$ cat src/rtl/aes_control_fsm.sv
// Sequencing controller for the byte-serial AES-128 datapath: walks key expansion,
// initial AddRoundKey, the round loop and output drain, and drives the user handshake.
module aes_control_fsm #(
  parameter int NUM_ROUNDS      = 10,
  parameter int BYTES_PER_ROUND = 16
) (
  input  logic       clk,
  input  logic       rst,
  input  logic       start,
  input  logic       encrypt_in,
  input  logic       new_key,
  input  logic [3:0] inner_state_counter,
  output logic       busy,
  output logic       in_ready,
  output logic       out_valid,
  output logic       done,
  output logic       err,
  output logic       rst_synch,
  output logic       en_generator,
  output logic       encrypt,
  output logic       first_round,
  output logic [3:0] round_counter,
  output logic       read_key_in,
  output logic       load_round_key,
  output logic       save_round_key,
  output logic [7:0] addr_round_key_mem,
  output logic [2:0] dbg_state
);

  typedef enum logic [2:0] {
    S_IDLE  = 3'd0,
    S_KEXP  = 3'd1,
    S_SYNC  = 3'd2,
    S_LOAD  = 3'd3,
    S_ROUND = 3'd4,
    S_DRAIN = 3'd5,
    S_FIN   = 3'd6
  } state_t;

  localparam logic [3:0] LAST_BYTE  = 4'(BYTES_PER_ROUND - 1);
  localparam logic [3:0] LAST_ROUND = 4'(NUM_ROUNDS);

  state_t     state_q, state_d;
  logic [3:0] rc_q, rc_d;
  logic       enc_q, enc_d;
  logic       nk_q, nk_d;
  logic       kexp_pend_q, kexp_pend_d;
  logic       key_loaded_q, key_loaded_d;
  logic       err_q, err_d;
  logic       last_byte;
  logic       gen_keys;
  logic [3:0] rsel;

  assign last_byte = (inner_state_counter == LAST_BYTE);
  assign gen_keys  = enc_q & nk_q;
  assign dbg_state = state_q;

  always_ff @(posedge clk) begin
    if (rst) begin
      state_q      <= S_IDLE;
      rc_q         <= 4'd0;
      enc_q        <= 1'b0;
      nk_q         <= 1'b0;
      kexp_pend_q  <= 1'b0;
      key_loaded_q <= 1'b0;
      err_q        <= 1'b0;
    end else begin
      state_q      <= state_d;
      rc_q         <= rc_d;
      enc_q        <= enc_d;
      nk_q         <= nk_d;
      kexp_pend_q  <= kexp_pend_d;
      key_loaded_q <= key_loaded_d;
      err_q        <= err_d;
    end
  end

  always_comb begin
    state_d      = state_q;
    rc_d         = rc_q;
    enc_d        = enc_q;
    nk_d         = nk_q;
    kexp_pend_d  = kexp_pend_q;
    key_loaded_d = key_loaded_q;
    err_d        = 1'b0;
    unique case (state_q)
      S_IDLE: begin
        if (start) begin
          if (!new_key && !key_loaded_q) begin
            err_d = 1'b1;
          end else begin
            enc_d       = encrypt_in;
            nk_d        = new_key;
            kexp_pend_d = !encrypt_in && new_key;
            rc_d        = 4'd0;
            state_d     = S_SYNC;
          end
        end
      end
      S_SYNC: begin
        rc_d        = 4'd0;
        kexp_pend_d = 1'b0;
        state_d     = kexp_pend_q ? S_KEXP : S_LOAD;
      end
      S_KEXP: begin
        if (last_byte) begin
          if (rc_q == LAST_ROUND) begin
            rc_d         = 4'd0;
            key_loaded_d = 1'b1;
            state_d      = S_SYNC;
          end else begin
            rc_d = rc_q + 4'd1;
          end
        end
      end
      S_LOAD: begin
        if (last_byte) begin
          rc_d    = 4'd1;
          state_d = S_ROUND;
        end
      end
      S_ROUND: begin
        if (last_byte) begin
          if (rc_q == LAST_ROUND) begin
            rc_d    = 4'd0;
            state_d = S_DRAIN;
            if (gen_keys) key_loaded_d = 1'b1;
          end else begin
            rc_d = rc_q + 4'd1;
          end
        end
      end
      S_DRAIN: if (last_byte) state_d = S_FIN;
      S_FIN:   state_d = S_IDLE;
      default: state_d = S_IDLE;
    endcase
  end

  // Handshake: in_ready means the datapath consumes data_in/key_in this cycle and
  // out_valid means data_out holds a result byte this cycle; neither waits on the user.
  always_comb begin
    busy               = 1'b0;
    in_ready           = 1'b0;
    out_valid          = 1'b0;
    done               = 1'b0;
    err                = err_q;
    rst_synch          = 1'b0;
    en_generator       = 1'b0;
    encrypt            = 1'b0;
    first_round        = 1'b0;
    round_counter      = 4'd0;
    read_key_in        = 1'b0;
    load_round_key     = 1'b0;
    save_round_key     = 1'b0;
    addr_round_key_mem = 8'd0;
    rsel               = enc_q ? rc_q : (LAST_ROUND - rc_q);
    unique case (state_q)
      S_IDLE: ;
      S_SYNC: begin
        busy      = 1'b1;
        rst_synch = 1'b1;
        encrypt   = enc_q;
      end
      S_KEXP: begin
        // Key expansion always runs forward, filling memory in round order.
        busy               = 1'b1;
        encrypt            = 1'b1;
        en_generator       = 1'b1;
        save_round_key     = 1'b1;
        round_counter      = rc_q;
        addr_round_key_mem = {rc_q, inner_state_counter};
        if (rc_q == 4'd0) begin
          read_key_in = 1'b1;
          in_ready    = 1'b1;
        end
      end
      S_LOAD, S_ROUND: begin
        busy               = 1'b1;
        encrypt            = enc_q;
        round_counter      = rc_q;
        addr_round_key_mem = {rsel, inner_state_counter};
        if (state_q == S_LOAD) begin
          first_round = 1'b1;
          in_ready    = 1'b1;
        end
        if (gen_keys) begin
          en_generator   = 1'b1;
          save_round_key = 1'b1;
          read_key_in    = (state_q == S_LOAD);
        end else begin
          load_round_key = 1'b1;
        end
      end
      S_DRAIN: begin
        busy      = 1'b1;
        encrypt   = enc_q;
        out_valid = 1'b1;
      end
      S_FIN:   done = 1'b1;
      default: ;
    endcase
  end

endmodule

$ cat config.mk
export PLATFORM = asap7
export DESIGN_NAME = aes_control_fsm
export DESIGN_NICKNAME = d
export VERILOG_FILES = /design/src/rtl/aes_control_fsm.sv
export SDC_FILE = /design/constraint.sdc
export NUM_CORES = 1
export LEC_CHECK = 0
export BUFFER_PORTS_ARGS = -buffer_cell BUFx2_ASAP7_75t_R
export CORE_MARGIN = 2
export CORE_UTILIZATION = 50
export CORNER = TC
export CTS_CLUSTER_DIAMETER = 5
export DETAILED_ROUTE_END_ITERATION = 10
export PLACE_DENSITY = 0.85
export SYNTH_ARGS = -nofsm -noshare
export SYNTH_HDL_FRONTEND = slang
export SYNTH_SLANG_ARGS = --single-unit
$ cat constraint.sdc
# times in ps, capacitances in fF
create_clock -name clk -period 340 [get_ports clk]
set_input_delay 51 -clock clk [delete_from_list [all_inputs] [get_ports clk]]
set_output_delay 51 -clock clk [all_outputs]
set_load 1 [all_outputs]
; ---- Yosys cells after proc, flatten, opt, wreduce, memory -nomap -nowiden
; Cells that the tools add are included.
[classes]
eq_ne = 18
bitwise_logic = 4
shift = 0
div_mod_pow = 0
multipliers = 0
n_addsub = 2
order_cmp = 0
muxes = 44
n_reduce_logical = 21
[ops]
columns = cell, count
row1 = 4-bit two-way mux, 7
row2 = 3-bit two-way mux, 8
row3 = 1-bit two-way mux, 19
row4 = "2-bit != test, second input constant", 9
row5 = 3-bit case mux with 6 select lines, 1
row6 = 4-bit case mux with 4 select lines, 1
row7 = 8-bit case mux with 2 select lines, 1
row8 = 1-bit case mux with 2 select lines, 6
row9 = "3-bit equality test, second input constant", 3
row10 = "4-bit equality test, second input constant", 2
row11 = 8-bit AND reduction, 1
row12 = "3-bit by 2-bit equality test with 1-bit output, second input constant", 2
row13 = 3-bit AND reduction, 2
row14 = 6-bit AND reduction, 1
row15 = 3-bit OR reduction, 2
row16 = 5-bit AND reduction, 1
row17 = 5-bit OR reduction, 1
row18 = "4-bit by 1-bit adder with 4-bit output, second input constant", 1
row19 = 4-bit zero test, 1
row20 = 2-bit nonzero test, 2
row21 = 4-bit nonzero test, 1
row22 = 2-bit OR reduction, 2
row23 = 4-bit OR reduction, 1
row24 = "4-bit subtractor, first input constant", 1
row25 = other kinds (8), 13
[totals]
out_inout_bits = 27
mem_bits_rw = 0
mem_bits_ro = 0
reg_bits = 12
in_bits = 9
memories = 0
latch_bits = 0

; ---- Longest topological paths before layout
; Gate-level depths: netlist (run 1).
[depth]
ltp_word = 5
ltp_mapped = 7

; ---- Worst setup path after synthesis (run 1)
; Ideal clock, no wire load.
[synth_timing]
path_kind = reg2out
startpoint = reg state_q[1] (netlist: dbg_state[1])
endpoint = out addr_round_key_mem[7]
path_buffers = 2
stages_incl_launch_ff = 7
setup_slack_ps = 86.3
arrival_ps = 202.7
required_time_ps = 289.0
path_cell_list = DFFHQNx1 -> INVx1 -> BUFx3 -> AND3x1 -> BUFx3 -> AO21x1 -> AO32x1
[synth_between]
elab_chain_len = 3
[synth_lines]
columns = item, line_no
row1 = from (decl), 43  ; state_t state_q, state_d;
row2 = from (signal assigned), 68  ; state_q <= state_d;
row3 = 3-bit by 2-bit equality test with 1-bit output or 3-bit equality test (tied branches), 157  ; unique case (state_q)
row4 = 2-bit OR reduction, --
row5 = 8-bit case mux with 2 select lines (*), 157
row6 = to (decl), 26  ; output logic [7:0] addr_round_key_mem,
; Every way passes the cells marked *; elsewhere a longest branch is shown, timed or not.

; ---- Worst setup path in the final report (run 1)
[layout_timing]
startpoint = reg state_q[0] (netlist: dbg_state[0])
endpoint = out addr_round_key_mem[6]
; The elaborated chain is that of the path after synthesis.

==> run metrics, run 1 <==
result of the run finished clean; source of the worst register-to-register timing path dbg_state[2]; fill count 167; number of levels in the clock H-tree 1; mean post-synth cell area 0.113 µm²; vias in the first global route 1321; critical path data required time between 200 and 300 ps; proportion of layout cells with a drive suffix above 1 49.4%; Post-Synthesis Cell Area 16.2 µm²; Clock power frac 25.5%; combinational share of power 33.6%; cells after synthesis about 140; quantity of hold-fixing buffers added after cts 0; cell family with most CP delay simple AND/OR/NAND/NOR gates; reg2reg path depth 6; static leakage 19.6 nW; WP data arrival around 270 ps; Clock Tree Buf Depth 2; TritonCTS clock tree done; summed negative setup slack over all endpoints 0 ps; placed instance area 18.8 µm²; Max IR drop VDD 3.72 mV; FP Rows 20; final number of max-transition violations 0; CP cell instances INVx4 -> OR3x1 -> NAND2x2 -> AND2x4 -> AO32x1 -> BUFx2; Post-Route Skew between 3 and 4 ps; Core Box Area 30.3 µm²; cell taking the most area after synthesis DFFHQNx1_ASAP7_75t_R; net switching power of the design between 30 and 40 µW; type of the setup path with the least slack flop to output port; starting density of the core 53.3%; final core utilization 63.3%; Tmin final approximately 320 ps; Pwr per Cell Area 6040 nW/µm²; maximum clock rate approximately 3100 MHz; terminus of the critical flop-to-flop path kexp_pend_q; largest net degree at the start of global routing 14; final weighted congestion in routability-driven placement just over 0.5; routed wire length on M3 202 µm; post-detailed-route wirelength per cell roughly 1.8 µm; sink count of the clock tree 12; setup repair after global routing missed its margin no; maximum cell stage delay along the critical path 67 ps; net switching fraction of the power 32.6%; library cells used by synthesis 32; Post-DRT Antenna Nets 0; total die area 93.8 µm²; slew margin rel. between 70 and 80%; yosys warns 1; worst-path fanout max 11; First DRT Iteration DRCs 35; sequential power share 41.0%; final hold viol count 0; type of origin of the critical path flop; estimated wirelength of the detail-placed design 316 µm; antenna diode count 0; CTS clock-pin slew for the worst setup and hold paths between 20 and 30 ps; Chip Width 9.68 µm; Synth Net Count 152; FF-to-FF setup slack ~80 ps; M4 wire len around 40 µm; internal power consumption 78.2 µW; Post-route DRC 0; DRT Pass-1 Iters 4; number of CTS-inserted buffers 3; path length in cells of the critical path 6; register bit total from synthesis 12; Area Growth Syn to Fin 18.9%; worst-skew pair later-pin latency 43 ps; boundary pin count 36; Port Buffers 35; cell types with the largest area share after synthesis DFFHQNx1_ASAP7_75t_R, AND2x2_ASAP7_75t_R, AND3x1_ASAP7_75t_R, OR3x1_ASAP7_75t_R, AO21x1_ASAP7_75t_R; overall routed net length 381 µm; first-pass GRT wire length 616 µm; global routing usage summed across all routing layers 5.11%; type of the tightest min-delay check input port to flop; Vert. Die Dim 9.68 µm; average via count per standard cell 6.69; fraction of post-synthesis cell area in the top cell type by area 21.7%; final worst hold slack approximately 30 ps; post-route cell area 19.2 µm²; sink of the worst hold path rc_q[0]; final number of setup-violating endpoints 0; Post CTS Setup Buffer Count 0; number of max-cap violations 0; total via count after detailed routing 1418; beginning of the worst hold path rst; WP buf/inv 2; nature of the critical path endpoint output port; wire length on M2 113 µm; hold path depth 2; sum of overflow across all layers after global routing 0; final period utilization 94.3%; slowest CP cell DFFHQNx1_ASAP7_75t_R; transition time at the pin with the least slew margin 87.0 ps; count of nets after finishing approximately 180; cell chosen for the clock root BUFx2_ASAP7_75t_R; share of the yosys chip area belonging to registers between 20% and 30%
==> layout make-up <==
class / instances / area (µm²) / area share (%)
Sequential cell: 12 / 3.50 / 18.2
Clock buffer: 4 / 0.335 / 1.75
Inverter: 16 / 0.758 / 3.95
Multi-Input combinational cell: 101 / 10.5 / 54.9
Timing Repair Buffer: 39 / 2.90 / 15.1
Tap cell: 40 / 1.17 / 6.07
==> timing repair <==
item,4_1_cts,5_1_grt
endpoints found under the hold margin,0,0
setup endpoints to repair,0,1
resized for setup,0,1
==> metrics by stage <==
step / setup WS [ps] / power, mW / std cells
3_5_place_dp: 61.5 / 0.0879 / 208
5_1_grt: 8.99 / 0.120 / 212
3_3_place_gp: 66.8 / 0.0872 / 208
4_1_cts: 9.20 / 0.116 / 212
6_report: 19.4 / 0.116 / 212
2_1_floorplan: 86.3 / 0.0814 / 143
==> sequential cells by signal (all words and copies together), names as in the netlist <==
register and cells:
nk_q 1, kexp_pend_q 1, key_loaded_q 1, err 1, dbg_state 3, enc_q 1
rc_q 4
==> worst reg2reg max path: cells and delay by family (launching register included) <==
family | cells | stage delay [ps]
buffers and inverters | 1 | 35
AOI/OAI and AO/OA | 3 | 85
DFF | 1 | 80
and+or+nand+nor | 2 | 57
==> cells in the final DEF (no fill, tap or decap) <==
cell and instances:
AO32x1_ASAP7_75t_R 6, INVx4_ASAP7_75t_R 1, AO21x1_ASAP7_75t_R 8, AO21x2_ASAP7_75t_R 2, AND4x1_ASAP7_75t_R 5, OR4x1_ASAP7_75t_R 1, AO221x1_ASAP7_75t_R 1, AOI21x1_ASAP7_75t_R 1
OR3x1_ASAP7_75t_R 10, NOR2x1_ASAP7_75t_R 5, NAND2x1_ASAP7_75t_R 6, AOI211x1_ASAP7_75t_R 1, INVx2_ASAP7_75t_R 1, AND3x4_ASAP7_75t_R 1, AND3x2_ASAP7_75t_R 1, AND2x4_ASAP7_75t_R 2
OA211x2_ASAP7_75t_R 3, DFFHQNx1_ASAP7_75t_R 12, AO33x2_ASAP7_75t_R 3, OR2x2_ASAP7_75t_R 1, AND2x2_ASAP7_75t_R 15, INVx1_ASAP7_75t_R 14, BUFx3_ASAP7_75t_R 4, BUFx4f_ASAP7_75t_R 1
BUFx2_ASAP7_75t_R 38, NAND2x2_ASAP7_75t_R 2, AND3x1_ASAP7_75t_R 10, AO22x1_ASAP7_75t_R 2, OA21x2_ASAP7_75t_R 6, OAI21x1_ASAP7_75t_R 5, XNOR2x2_ASAP7_75t_R 4
==> synth_stat cells <==
| master | n |
|---|---|
| AND2x2_ASAP7_75t_R | 15 |
| AND2x4_ASAP7_75t_R | 2 |
| AND3x1_ASAP7_75t_R | 10 |
| AND3x2_ASAP7_75t_R | 1 |
| AND3x4_ASAP7_75t_R | 1 |
| AND4x1_ASAP7_75t_R | 5 |
| AO21x1_ASAP7_75t_R | 8 |
| AO21x2_ASAP7_75t_R | 2 |
| AO221x1_ASAP7_75t_R | 1 |
| AO22x1_ASAP7_75t_R | 2 |
| AO32x1_ASAP7_75t_R | 6 |
| AO33x2_ASAP7_75t_R | 3 |
| AOI211x1_ASAP7_75t_R | 1 |
| AOI21x1_ASAP7_75t_R | 1 |
| BUFx12f_ASAP7_75t_R | 1 |
| BUFx2_ASAP7_75t_R | 7 |
| BUFx3_ASAP7_75t_R | 4 |
| BUFx6f_ASAP7_75t_R | 2 |
| DFFHQNx1_ASAP7_75t_R | 12 |
| INVx1_ASAP7_75t_R | 14 |
| INVx2_ASAP7_75t_R | 1 |
| INVx4_ASAP7_75t_R | 1 |
| NAND2x1_ASAP7_75t_R | 7 |
| NAND2x2_ASAP7_75t_R | 1 |
| NOR2x1_ASAP7_75t_R | 5 |
| OA211x2_ASAP7_75t_R | 3 |
| OA21x2_ASAP7_75t_R | 6 |
| OAI21x1_ASAP7_75t_R | 5 |
| OR2x2_ASAP7_75t_R | 1 |
| OR3x1_ASAP7_75t_R | 10 |
| OR4x1_ASAP7_75t_R | 1 |
| XNOR2x2_ASAP7_75t_R | 4 |
==> metal layers <==
layer	global-route usage [%]	vias to the layer above	part of all wire (%)
M1	-	557	-
M2	9.49	713	30
M3	11.2	115	53
M4	1.82	33	10
M5	2.16	0	6.6
M6	0	0	0
M7	0	-	0
==> power groups by stage <==
stage	combinational [mW]	sequential [mW]	clock (mW)
floorplan	0.0338	0.0476	0
global placement	0.0380	0.0491	0
detailed placement	0.0386	0.0492	0
CTS	0.0388	0.0475	0.0299
global route	0.0408	0.0477	0.0315
finish	0.0389	0.0475	0.0295
==> logic make-up after synthesis <==
group	after synthesis	share of synthesized area, %
AOI/OAI and AO/OA	38	26.5
xor gates and xnor gates	4	3.97
buffers and inverters	30	13.4
DFF	12	21.7
and+or+nand+nor	59	34.4
==> worst max-delay path by stage <==
stage | from | endpoint | slack (ps)
after floorplan | dbg_state[1] | addr_round_key_mem[7] | 86
after global placement | dbg_state[0] | addr_round_key_mem[6] | 67
after detailed placement | dbg_state[0] | addr_round_key_mem[6] | 62
after CTS | dbg_state[0] | addr_round_key_mem[6] | 9
after global routing | dbg_state[2] | addr_round_key_mem[7] | 9
final | dbg_state[0] | addr_round_key_mem[6] | 19
Power figures use the tool's default switching activity.
==> inputs of run 2 (changes only) <==
--- a/config.mk
+++ b/config.mk
@@ -8,9 +8,9 @@
 export BUFFER_PORTS_ARGS = -buffer_cell BUFx2_ASAP7_75t_R
 export CORE_MARGIN = 2
-export CORE_UTILIZATION = 50
+export CORE_UTILIZATION = 57
 export CORNER = TC
 export CTS_CLUSTER_DIAMETER = 5
 export DETAILED_ROUTE_END_ITERATION = 10
-export PLACE_DENSITY = 0.85
+export PLACE_DENSITY = 0.94
 export SYNTH_ARGS = -nofsm -noshare
 export SYNTH_HDL_FRONTEND = slang
==> constraint.sdc (replaced) <==
# times in ps, capacitances in fF
create_clock -name clk -period 340 [get_ports clk]
set_input_delay 34 -clock clk [delete_from_list [all_inputs] [get_ports clk]]
set_output_delay 34 -clock clk [all_outputs]
set_load 5 [all_outputs]
==> run metrics, run 2 (synthesis gave the netlist of run 1 again) <==
Post-DRT Antenna Nets 0 (unchanged); number of flip-flops in the largest register 4 (unchanged); Core Box Area 26.9 µm² (-11%); result of the run finished clean; number of max-cap violations 0 (unchanged); area occupied by registers 3.51 µm² (+0.42%); register containing the most flip-flops in the final layout rc_q; final number of setup-violating endpoints 0 (unchanged); largest net degree at the start of global routing 14 (unchanged); total power consumption of the routed design 114 µW (-1.9%); transition time at the pin with the least slew margin 90.6 ps (+3.64 ps); Max IR drop VDD 2.49 mV (-33%); post-route cell area 19.0 µm² (-1.3%); Post-Route Skew 3.15 ps (-0.722 ps); type of origin of the critical path flop; total die area 86.9 µm² (-7.3%); Clock Tree Buf Depth 2 (unchanged); number of CTS-inserted buffers 3 (unchanged); global routing usage summed across all routing layers 5.47% (+0.35 points); final number of max-transition violations 0 (unchanged); multi-input combinational cell area 10.5 µm² (unchanged); maximum clock rate 3090 MHz (-1.1%); Tmin final 324 ps (+3.46 ps); type of the tightest min-delay check input port to flop; TritonCTS clock tree done; commonest cells after routing, fill and taps aside BUFx2_ASAP7_75t_R, AND2x2_ASAP7_75t_R, INVx1_ASAP7_75t_R, DFFHQNx1_ASAP7_75t_R; setup repair after global routing missed its margin no; vias in the first global route 1301 (-1.5%); fill count 153 (-8.4%); worst-path fanout max 11 (unchanged); sum of overflow across all layers after global routing 0 (unchanged); proportion of layout cells with a drive suffix above 1 49.4% (about the same); slew margin rel. 71.7% (-1.1 points); cell chosen for the clock root BUFx2_ASAP7_75t_R; starting density of the core 60.1% (+6.8 points); antenna diode count 0 (unchanged); First DRT Iteration DRCs 42 (+20%); number of levels in the clock H-tree 1 (unchanged); DRT Pass-1 Iters 3 (-1); total via count after detailed routing 1448 (+2.1%); post-detailed-route wirelength per cell 1.92 µm (+7.0%); final period utilization 95.3% (+1.0 points); Port Buffers 35 (unchanged); final hold viol count 0 (unchanged); Vert. Die Dim 9.32 µm (-3.7%); Area Growth Syn to Fin 17.3%; WP data arrival 290 ps (+20 ps); static leakage 19.4 nW (-1.4%); FP Rows 19 (-5.0%); Post-route DRC 0 (unchanged); worst-skew pair later-pin latency 41 ps (about the same); final weighted congestion in routability-driven placement 0.532 (+2.9%); Post CTS Setup Buffer Count 0 (unchanged); estimated wirelength of the detail-placed design 326 µm (+3.0%); count of nets after finishing 181 (-0.55%); type of the setup path with the least slack flop to output port; sink count of the clock tree 12 (unchanged); critical path data required time 306 ps (+17 ps); nature of the critical path endpoint output port; summed negative setup slack over all endpoints 0 ps (unchanged); CTS clock-pin slew for the worst setup and hold paths 23 ps (-3 ps); Chip Width 9.32 µm (-3.7%); overall routed net length 400 µm (+5.0%); average via count per standard cell 6.96 (+4.1%); commonest non-fill, non-tap cell in the layout BUFx2_ASAP7_75t_R; placed instance area 18.7 µm² (-0.78%); first-pass GRT wire length 629 µm (+2.1%); Pwr per Cell Area 6010 nW/µm² (-0.58%); boundary pin count 36 (unchanged)
[run 2: changes by cell type in the layout (fill, tap and decap cells not counted), sizes merged]
cell,delta
BUF,-2
[run 2: through the flow]
| step | utilization (%) | worst slack [ps] | instances | hold WS, ps |
|---|---|---|---|---|
| CTS | 70.3 | 5.43 | 208 | 13.2 |
| finish | 70.5 | 16.0 | 208 | 14.2 |
| floorplan | - | 70.0 | 143 | 51.2 |
| global route | 70.5 | 3.33 | 208 | 13.4 |
| detailed placement | 69.5 | 41.0 | 205 | 60.9 |
| global placement | 69.5 | 48.1 | 205 | 59.7 |
[run 2: what timing repair did]
item,in CTS,in global routing
setup endpoints to repair,1,1
resized for setup,1,1
hold buffers,0,0
[run 2: path summary, 6_finish.rpt]
check,start,endpoint,slack (ps),depth (start not counted)
worst max-delay path,dbg_state[0],addr_round_key_mem[6],16,6
worst min-delay path,rst,rc_q[0],14,2
worst max register to register,dbg_state[0],rc_q[3],83,5
worst min register to register,key_loaded_q,err,66,1
[run 2: report_power, final]
part	internal (mW)	total [mW]	switching, mW
sequential	0.0448	0.0479	0.00305
combinational	0.0190	0.0434	0.0244
clock	0.00912	0.0225	0.0134
total	0.0729	0.114	0.0409
[run 2: area by class of cell]
type / instances / area share [%]
Tap cell: 38 / 5.85
Inverter: 16 / 4.00
Multi-Input combinational cell: 101 / 55.6
Clock buffer: 3 / 1.15
Timing Repair Buffer: 38 / 14.8
Sequential cell: 12 / 18.5
[run 2: metal layers]
layer / wire length (µm) / share of wire, % / global-route usage, % / vias up
M3: 183 / 46 / 10.3 / 133
M6: 0 / 0 / 0 / 0
M5: 9 / 2.3 / 1.50 / 0
M7: 0 / 0 / 0 / -
M2: 151 / 38 / 12.0 / 745
M1: - / - / - / 554
M4: 56 / 14 / 2.91 / 16
[run 2: worst max-delay path: stages (launching register included)]
cell and delay [ps]:
DFFHQNx2_ASAP7_75t_R 79, INVx4_ASAP7_75t_R 23, OR3x1_ASAP7_75t_R 41, NAND2x2_ASAP7_75t_R 27, AND2x4_ASAP7_75t_R 25, AO32x1_ASAP7_75t_R 24
BUFx2_ASAP7_75t_R 28
==> inputs of run 3 (changes only) <==
CORE_MARGIN = 1   (was 2)
CORE_UTILIZATION = 49   (was 57)
CTS_BUF_LIST = BUFx4_ASAP7_75t_R BUFx8_ASAP7_75t_R   (was unset)
PLACE_DENSITY = 0.86   (was 0.94)
clock period = 290 ps   (was 340 ps; I/O delays follow)
==> run metrics, run 3 (synthesis gave the netlist of run 1 again) <==
register containing the most flip-flops in the final layout rc_q; maximum cell stage delay along the critical path 76 ps (-3 ps); proportion of layout cells with a drive suffix above 1 53.6% (+4.2 points); Pwr per Cell Area 7820 nW/µm² (+30%); final core utilization 67.0% (-3.5 points); post-route cell area 20.5 µm² (+8.2%); commonest non-fill, non-tap cell in the layout BUFx2_ASAP7_75t_R; failing checks setup timing; combinational share of power 36.0% (-2.1 points); area occupied by registers 3.54 µm² (+0.83%); post-detailed-route wirelength per cell 1.70 µm (-12%); sink count of the clock tree 12 (unchanged); starting density of the core 52.8% (-7.4 points); M4 wire len 35 µm (-38%); DRT Pass-1 Iters 3 (unchanged); Non-Filler Instances 221 (+6.3%); TritonCTS clock tree done; type of the setup path with the least slack flop to output port; top layer reached by signal wires M5; type of the tightest min-delay check input port to flop; average via count per standard cell 6.80 (-2.4%); commonest cells after routing, fill and taps aside BUFx2_ASAP7_75t_R, BUFx3_ASAP7_75t_R, AND2x2_ASAP7_75t_R, INVx1_ASAP7_75t_R; WP data arrival 267 ps (-24 ps); final hold viol count 0 (unchanged); Tmin final 296 ps; vias in the first global route 1364 (+4.8%); routed wire length on M3 200 µm (+9.3%); final weighted congestion in routability-driven placement 0.473 (-11%); wire length on M2 118 µm (-22%); estimated wirelength of the detail-placed design 287 µm (-12%); final period utilization 102%; Post-DRT Antenna Nets 0 (unchanged); nature of the critical path endpoint output port; multi-input combinational cell area 10.5 µm² (-0.55%); number of placed instances, taps included 210 (+2.4%); FP Rows 20 (+1); Post-route DRC 0 (unchanged); worst-skew pair later-pin latency 49 ps (+8 ps); net switching fraction of the power 31.9% (-4.0 points); Core Box Area 30.6 µm² (+14%); Vert. Die Dim 7.74 µm (-17%); WP buf/inv 2 (unchanged); global routing usage summed across all routing layers 7.36% (+1.9 points); largest net degree at the start of global routing 14 (unchanged); placed instance area 19.0 µm² (+1.7%); setup repair after global routing missed its margin yes; final number of setup-violating endpoints 6 (+6); total via count after detailed routing 1502 (+3.7%); cell family with most CP delay flip-flops; number of flip-flops in the largest register 4 (unchanged); count of nets after finishing 191 (+5.5%); cell type with the highest occurrence count on the critical path BUFx3_ASAP7_75t_R; antenna diode count 0 (unchanged); sum of overflow across all layers after global routing 0 (unchanged); static leakage 22.7 nW (+17%); first-pass GRT wire length 575 µm (-8.6%); worst-path fanout max 8 (-3); boundary pin count 36 (unchanged); fill count 177 (+16%); sequential power share 34.1% (-8.0 points); type of origin of the critical path flop; result of the run complete, but fails checks; number of CTS-inserted buffers 3 (unchanged); fin worst setup slack -5.52 ps (-21.5 ps); Post-Route Skew 1.85 ps (-1.30 ps); internal power consumption 109 µW (+50%); overall routed net length 376 µm (-6.0%); cell chosen for the clock root BUFx4_ASAP7_75t_R; net switching power of the design 51.2 µW (+25%); Area Growth Syn to Fin 27.0%; CP cell instances OR3x1 -> NAND2x1 -> BUFx3 -> OA21x2 -> BUFx3; First DRT Iteration DRCs 24 (-43%); maximum clock rate 3380 MHz; transition time at the pin with the least slew margin 74.0 ps (-16.7 ps); slowest CP cell DFFHQNx2_ASAP7_75t_R; Max IR drop VDD 4.19 mV (+68%); number of levels in the clock H-tree 1 (unchanged); Chip Width 7.74 µm (-17%); total die area 59.9 µm² (-31%); pre-CTS setup slack 33.5 ps (-7.46 ps); final number of max-transition violations 0 (unchanged); Clock power frac 29.8% (+10 points); CTS clock-pin slew for the worst setup and hold paths 18 ps (-5 ps); Clock Tree Buf Depth 2 (unchanged); slew margin rel. 76.9% (+5.2 points); Port Buffers 35 (unchanged); critical path data required time 261 ps (-45 ps); number of max-cap violations 0 (unchanged)
-- run 3: changes by cell type in the layout (fill, tap and decap cells not counted), sizes merged --
cell	delta
BUF	+11
-- run 3: worst paths after layout --
kind              slack, ps  cells past startpoint          from        endpoint
setup reg to reg         33                      7       rc_q[0]         rc_q[1]
setup / recovery         -6                      5  dbg_state[2]  save_round_key
hold / removal          0.8                      2           rst         rc_q[0]
hold reg to reg          68                      1  key_loaded_q             err
-- run 3: timing repair --
action | CTS | global route
endpoints found under the hold margin | 0 | 0
setup endpoints to repair | 15 | 15
setup buffers | 4 | 3
hold buffers | 0 | 0
resized for setup | 8 | 15
pin swaps | 0 | 2
-- run 3: worst register-to-register path: stages, from the launching register on --
cell	delay [ps]
DFFHQNx2_ASAP7_75t_R	64
BUFx3_ASAP7_75t_R	24
BUFx3_ASAP7_75t_R	20
INVx1_ASAP7_75t_R	14
OR4x1_ASAP7_75t_R	41
AND3x2_ASAP7_75t_R	25
AO21x1_ASAP7_75t_R	22
AO33x2_ASAP7_75t_R	42
-- run 3: through the flow --
step | hold WS [ps] | setup TNS [ps] | power, mW
finish | 0.800 | -17.8 | 0.161
global route | 0.467 | -81.6 | 0.164
CTS | 1.09 | -4.30 | 0.158
detailed placement | 56.5 | 0 | 0.109
global placement | 55.4 | 0 | 0.108
floorplan | 46.2 | 0 | 0.101
-- run 3: final cells by class --
cell class,instances,area share (%)
Timing Repair Buffer,48,19.8
Multi-Input combinational cell,101,51.1
Sequential cell,12,17.3
Tap cell,40,5.69
Clock buffer,4,2.35
Inverter,16,3.84
-- run 3: power by group through the flow --
stage | Combinational, mW | Sequential, mW | Clock, mW
finish | 0.0578 | 0.0548 | 0.0479
global route | 0.0598 | 0.0549 | 0.0497
CTS | 0.0549 | 0.0550 | 0.0477
detailed placement | 0.0521 | 0.0572 | 0
global placement | 0.0513 | 0.0572 | 0
floorplan | 0.0452 | 0.0559 | 0
-- run 3: layer usage --
metal | vias to the layer above | global-route usage, %
M7 | - | 0
M6 | 0 | 0
M5 | 0 | 3.58
M4 | 35 | 2.17
M3 | 111 | 15.5
M2 | 781 | 14.5
M1 | 575 | -
